[src/rtl/vga_fb_scheduler_pkg.sv]
// Shared types and constants for the VGA frame-buffer scheduler.
// This covers the schedule state, the NES frame geometry and the queued write entry.
package vga_fb_scheduler_pkg;

  typedef enum logic [1:0] {
    FETCH  = 2'd0,
    REPLAY = 2'd1,
    BLANK  = 2'd2
  } sched_state_t;

  localparam int NES_W = 256;
  localparam int NES_H = 240;
  localparam int PIX_W = 6;

  typedef struct packed {
    logic [7:0]       y;
    logic [7:0]       x;
    logic [PIX_W-1:0] data;
  } wr_entry_t;

endpackage

[src/rtl/vga_line_buf.sv]
// A 256x6 line buffer with one write port and one registered read port.
// It holds the source row fetched on an even VGA line so that the odd line can replay it.
module vga_line_buf
  import vga_fb_scheduler_pkg::*;
(
  input  logic             dclk,
  input  logic             we,
  input  logic [7:0]       waddr,
  input  logic [PIX_W-1:0] wdata,
  input  logic [7:0]       raddr,
  output logic [PIX_W-1:0] rdata
);

  logic [PIX_W-1:0] mem [NES_W];

  // NOTE: the storage is not reset. A FETCH line rewrites every entry before the REPLAY line reads it.
  always_ff @(posedge dclk) begin
    if (we) mem[waddr] <= wdata;
    rdata <= mem[raddr];
  end

endmodule

[src/rtl/vga_fb_scheduler.sv]
// This block arbitrates the single frame-buffer RAM port between scan-out reads and PPU writes.
// Even visible lines read the RAM and odd lines replay the line buffer; writes drain outside FETCH.
module vga_fb_scheduler
  import vga_fb_scheduler_pkg::*;
#(
  parameter int H_ACTIVE   = 256,
  parameter int V_ACTIVE   = 480,
  parameter int FIFO_DEPTH = 4
) (
  input  logic             dclk,
  input  logic             Reset,
  input  logic [10:0]      DrawX,
  input  logic [10:0]      DrawY,
  input  logic             wr_valid,
  output logic             wr_ready,
  input  logic [7:0]       wr_x,
  input  logic [7:0]       wr_y,
  input  logic [PIX_W-1:0] wr_data,
  output logic [15:0]      mem_addr,
  output logic             mem_we,
  output logic [PIX_W-1:0] mem_wdata,
  input  logic [PIX_W-1:0] mem_rdata,
  output logic [PIX_W-1:0] pix_data,
  output logic             pix_valid
);

  localparam int PTR_W = $clog2(FIFO_DEPTH);

  sched_state_t state, state_q;
  logic         visible;
  logic [7:0]   src_x, src_y;

  // The state is decoded combinationally from the raster position, with no extra latency.
  always_comb begin
    visible = (DrawX < 11'(H_ACTIVE)) && (DrawY < 11'(V_ACTIVE));
    src_x   = DrawX[7:0];
    src_y   = DrawY[8:1];
    state   = BLANK;
    if (visible) state = DrawY[0] ? REPLAY : FETCH;
  end

  // NOTE: sequential state uses non-blocking assignments. Every register therefore sees values from before the edge.
  always_ff @(posedge dclk) begin
    if (Reset) state_q <= BLANK;
    else       state_q <= state;
  end

  // Write FIFO
  wr_entry_t        fifo_mem [FIFO_DEPTH];
  logic [PTR_W-1:0] wr_ptr, rd_ptr;
  logic [PTR_W:0]   count;
  wr_entry_t        head;
  logic             full, empty, push, pop;

  assign full     = (count == (PTR_W+1)'(FIFO_DEPTH));
  assign empty    = (count == '0);
  assign wr_ready = Reset | ~full;
  assign push     = wr_valid & ~full & ~Reset;
  assign pop      = ~Reset & ~empty & (state != FETCH);
  assign head     = fifo_mem[rd_ptr];

  always_ff @(posedge dclk) begin
    if (push) fifo_mem[wr_ptr] <= '{y: wr_y, x: wr_x, data: wr_data};
  end

  always_ff @(posedge dclk) begin
    if (Reset) begin
      wr_ptr <= '0;
      rd_ptr <= '0;
      count  <= '0;
    end else begin
      if (push) wr_ptr <= wr_ptr + 1'b1;
      if (pop)  rd_ptr <= rd_ptr + 1'b1;
      case ({push, pop})
        2'b10:   count <= count + 1'b1;
        2'b01:   count <= count - 1'b1;
        default: count <= count;
      endcase
    end
  end

  // The RAM port carries one command per cycle. FETCH reads have priority, because pops are blocked during FETCH.
  // NOTE: every output gets a default first, so no path leaves a value held and no latch is inferred.
  always_comb begin
    mem_we    = 1'b0;
    mem_addr  = '0;
    mem_wdata = '0;
    if (!Reset) begin
      if (state == FETCH) begin
        mem_addr = {src_y, src_x};
      end else if (pop && (head.y < 8'(NES_H))) begin
        mem_we    = 1'b1;
        mem_addr  = {head.y, head.x};
        mem_wdata = head.data;
      end
    end
  end

  // Scan-out pipeline: stage 1 has the RAM or line-buffer data, and stage 2 registers the pixel.
  logic [7:0]       x_q;
  logic [PIX_W-1:0] lb_rdata;

  always_ff @(posedge dclk) begin
    x_q <= src_x;
  end

  vga_line_buf u_line_buf (
    .dclk  (dclk),
    .we    (state_q == FETCH),
    .waddr (x_q),
    .wdata (mem_rdata),
    .raddr (src_x),
    .rdata (lb_rdata)
  );

  always_ff @(posedge dclk) begin
    if (Reset) begin
      pix_valid <= 1'b0;
      pix_data  <= '0;
    end else begin
      pix_valid <= (state_q != BLANK);
      case (state_q)
        FETCH:   pix_data <= mem_rdata;
        REPLAY:  pix_data <= lb_rdata;
        default: pix_data <= '0;
      endcase
    end
  end

endmodule

[config.mk]
export PLATFORM = asap7
export DESIGN_NAME = vga_fb_scheduler
export DESIGN_NICKNAME = d
export VERILOG_FILES = /design/src/rtl/vga_fb_scheduler_pkg.sv /design/src/rtl/vga_line_buf.sv /design/src/rtl/vga_fb_scheduler.sv
export SDC_FILE = /design/constraint.sdc
export NUM_CORES = 2
export LEC_CHECK = 0
export BUFFER_PORTS_ARGS = -buffer_cell BUFx2_ASAP7_75t_R
export CAP_MARGIN = 20
export CORE_MARGIN = 0.75
export CORE_UTILIZATION = 60
export CORNER = TC
export DETAILED_ROUTE_END_ITERATION = 10
export GPL_ROUTABILITY_DRIVEN = 0
export PLACE_DENSITY_LB_ADDON = 0.1
export SYNTH_ARGS = -nofsm -noshare
export SYNTH_HDL_FRONTEND = slang
export SYNTH_SLANG_ARGS = --single-unit
export TNS_END_PERCENT = 10
[constraint.sdc]
# times in ps, capacitances in fF
create_clock -name dclk -period 390 [get_ports dclk]
set_input_delay 19.5 -clock dclk [delete_from_list [all_inputs] [get_ports dclk]]
set_output_delay 19.5 -clock dclk [all_outputs]
set_load 0.5 [all_outputs]
==> reports/metrics.yaml <==
critical_path:
  crit_chain: "BUFx6f, BUFx4, OA211x2, AO21x1, AO22x1, AND2x2, BUFx2"
  r2r_cells: 6
  end_kind: "output port"
  cpPeakStageDelay_ps: 73
  r2r_start: "state_q[1]"
  crit_arrival_ps: 421
  critPathKind: "reg2out"
  cp.required_ps: 371
  cp-start-kind: "flip-flop"
  slowest_stage: "DFFHQNx3"
  worst-r2r-setup-slack_ps: 10
  r2r-end: "u_line_buf.mem[213][3]"
  crit_family: "compound AO/OA/AOI/OAI gates"
  critPathMaxFanout: 40
  path_buf_inv: 3
power_and_ir_drop:
  sequentialPowerShare_pct: 48.0
  p_per_area_nw_per_um2: 9200
  vdd_drop_max_mv: 9.67
  pwr-share-comb_pct: 9.7
  p_int_uw: 8490
  switching_share_pct: 22.3
  p_clk_share_pct: 42.3
  p_sw_uw: 2430
  p_total_uw: 10900
  p_leak_uw: 1.16
sta:
  slew_headroom_pct: 30.6
  rsz0062_at_grt: "true"
  finalCriticalPeriod_ps: 441
  finalClockSkew_ps: 13.2
  setup_ws_ps: -50.9
  hold_viol: 0
  max_slew.worst_pin.slew_ps: 222
  post-route-period-util_pct: 113
  setup_violations: 23
  setup-tns-final_ps: -941
  fmax_ghz: 2.27
  drv_slew: 0
synthesis:
  yosysTopAreaCellShare_pct: 42.9
  synth-async-reset-ratio_pct: 0
  syn_area_per_cell_um2: 0.126
  ys.flop_type: "DFFHQNx1"
  syn_nets: 8997
  synth_area_leaders: "DFFHQNx1, AO21x1, NOR2x1"
  yosysWarningCount: 1
  yosysTopAreaCell: "DFFHQNx1"
  postSynthCellCount: 8944
  ys_types: 35
  synthesis.area_um2: 1130
  ys_ff_latch: 1656
  seq_area_frac_synth_pct: 42.9
floorplan:
  core_um2: 1870
  dieWidth_um: 44.8
  die_area_um2: 2010
  start_util_pct: 60.2
  ios: 84
  die_y_um: 44.8
  std_cell_rows: 160
detailed_routing:
  vias_per_cell: 8.49
  wl_m2_um: 10400
  wl_per_cell_um: 2.97
  dr.pass1.iters: 6
  wl_m3_um: 13200
  m4_wirelength_um: 3490
  drc: 0
  vias: 79000
  ant_nets: 0
  drt_iter0_drc: 2074
  wirelength_um: 27700
clock_tree:
  clk_pin_slew_ps: 17
  insertion_delay_ps: 105
  clk_path_buf_depth: 3
  cts_made_buffers: 89
  cts-htree-levels: 3
  cts-root-buf: "BUFx16f"
  cts_tree: "built"
  cts_sinks: 1656
layout:
  fin_cells: 9305
  drive_gt1_share_pct: 23.8
  areaGrowthSynthToFinish_pct: 5.48
  fin_nets: 8883
  fillerInstances: 9519
  postLayoutCoreUtil_pct: 63.5
  insertedDiodeCount: 0
global_routing:
  grt.overflow.total: 0
  grt_pass1_wl_um: 40300
  grt_max_degree: 88
  grt_pass1_vias: 67000
  grt_usage_pct: 16.0
min_path:
  min_to: "u_line_buf.mem[207][2]"
  min_path_cells: 5
  worstHoldStart: "mem_rdata[2]"
  hold_class: "in2reg"
place:
  dp_cells: 8952
  hpwl_um: 17900
  port_buffers: 83
flow_run:
  maxCapViolations: 0
outcome:
  status: "finished, violations left"
  violations: "setup timing"
## worst min-delay path: stages
cell and delay (ps):
BUFx2 15, BUFx2 17, BUFx2 18, BUFx6f 25, AO21x1 29
## layer usage
layer / vias to the layer above / share of wire (%) / GRT usage, %
M7: - / 0.065 / 0.0936
M6: 4 / 0.018 / 0
M5: 10 / 1.8 / 2.00
M4: 351 / 13 / 3.82
M3: 5195 / 48 / 32.3
M2: 43900 / 38 / 39.9
M1: 29600 / - / -
## synth_stat cells, types with 49 or more instances
cell / count
OR3x1: 123
NAND2x1: 620
BUFx3: 49
OR2x2: 141
BUFx2: 755
NOR2x1: 1567
INVx1: 426
AO21x1: 1997
DFFHQNx1: 1656
AOI211x1: 64
OA21x2: 152
AND3x1: 139
AND2x2: 451
OA211x2: 520
## registers in the layout, summed over array words and instances (netlist names), named ones only
register / cells
fifo_mem: 88
rd_ptr: 2
u_line_buf.mem: 1536
pix_valid: 1
count: 3
state_q: 2
wr_ptr: 2
pix_data: 6
u_line_buf.rdata: 6
x_q: 8
## power groups by stage
stage / logic, uW / registers [uW] / clock network (uW)
after CTS: 1040 / 5250 / 4630
after global routing: 1090 / 5240 / 4770
after floorplan: 798 / 5410 / 0
final: 1050 / 5240 / 4630
after global placement: 988 / 5420 / 0
after detailed placement: 993 / 5420 / 0
## cell usage in the layout, fill, tap and decap left out, drive strengths merged, types with 2 or more instances in the layout
| cell type | count |
|---|---|
| AO221 | 20 |
| OR3 | 123 |
| INV | 445 |
| NAND2 | 620 |
| AO32 | 3 |
| AND3 | 139 |
| OR2 | 141 |
| AND2 | 451 |
| BUF | 760 |
| AO21 | 1997 |
| OA221 | 6 |
| AND4 | 11 |
| OA21 | 152 |
| OAI21 | 42 |
| OA22 | 3 |
| DFFHQN | 1656 |
| OR5 | 4 |
| OR4 | 28 |
| NOR2 | 1568 |
| OAI22 | 22 |
| OA33 | 33 |
| AO22 | 16 |
| AOI211 | 64 |
| AO33 | 23 |
| AND5 | 5 |
| AOI21 | 47 |
| OA211 | 520 |
| CKINVDC | 2 |
## area by class of cell
type	instances	area [um^2]	share of cell area (%)
clock buffers	146	49.1	4.14
repair buffers	614	59.9	5.04
clock inverters	19	2.17	0.183
inverters	428	19.1	1.60
multi-input cells	6041	563	47.4
well taps	401	11.7	0.985
flip-flops and latches	1656	483	40.7
## cell families after synthesis
family / Yosys count / share of synthesized area [%]
XOR/XNOR: 2 / 0.0285
AO/OA/AOI/OAI: 2949 / 25.9
buffers and inverters: 1248 / 7.15
AND/OR/NAND/NOR: 3089 / 24.1
flip-flops: 1656 / 42.9
## per-stage QoR
step	area, um^2	hold WS (ps)	setup WS [ps]
finish	1190	10.5	-50.9
global route	1190	7.77	-62.6
CTS	1190	0.131	-56.4
detailed placement	1120	43.5	-9.92
global placement	1120	43.4	-10.6
floorplan	1130	8.89	51.0
## repair_timing
action / 4_1_cts / 5_1_grt
setup buffers: 2 / 0
hold endpoints to repair: 479 / 25
resized for setup: 4 / 0
endpoints found under the setup margin: 23 / 23
hold buffers: 182 / 2
gates cloned: 1 / 0
## worst max-delay path by stage
stage                     from                      to  slack (ps)  cells past startpoint
global route         flip-flop             mem_addr[1]         -63                      9
finish               flip-flop             mem_addr[3]         -51                      7
CTS                  flip-flop             mem_addr[1]         -56                      9
floorplan           state_q[0]  u_line_buf.mem[151][0]          51                      8
detailed placement    DrawX[0]     u_line_buf.rdata[2]         -10                     10
global placement      DrawX[0]     u_line_buf.rdata[2]         -11                     10
Note: power is estimated with default switching activity, not from simulation.
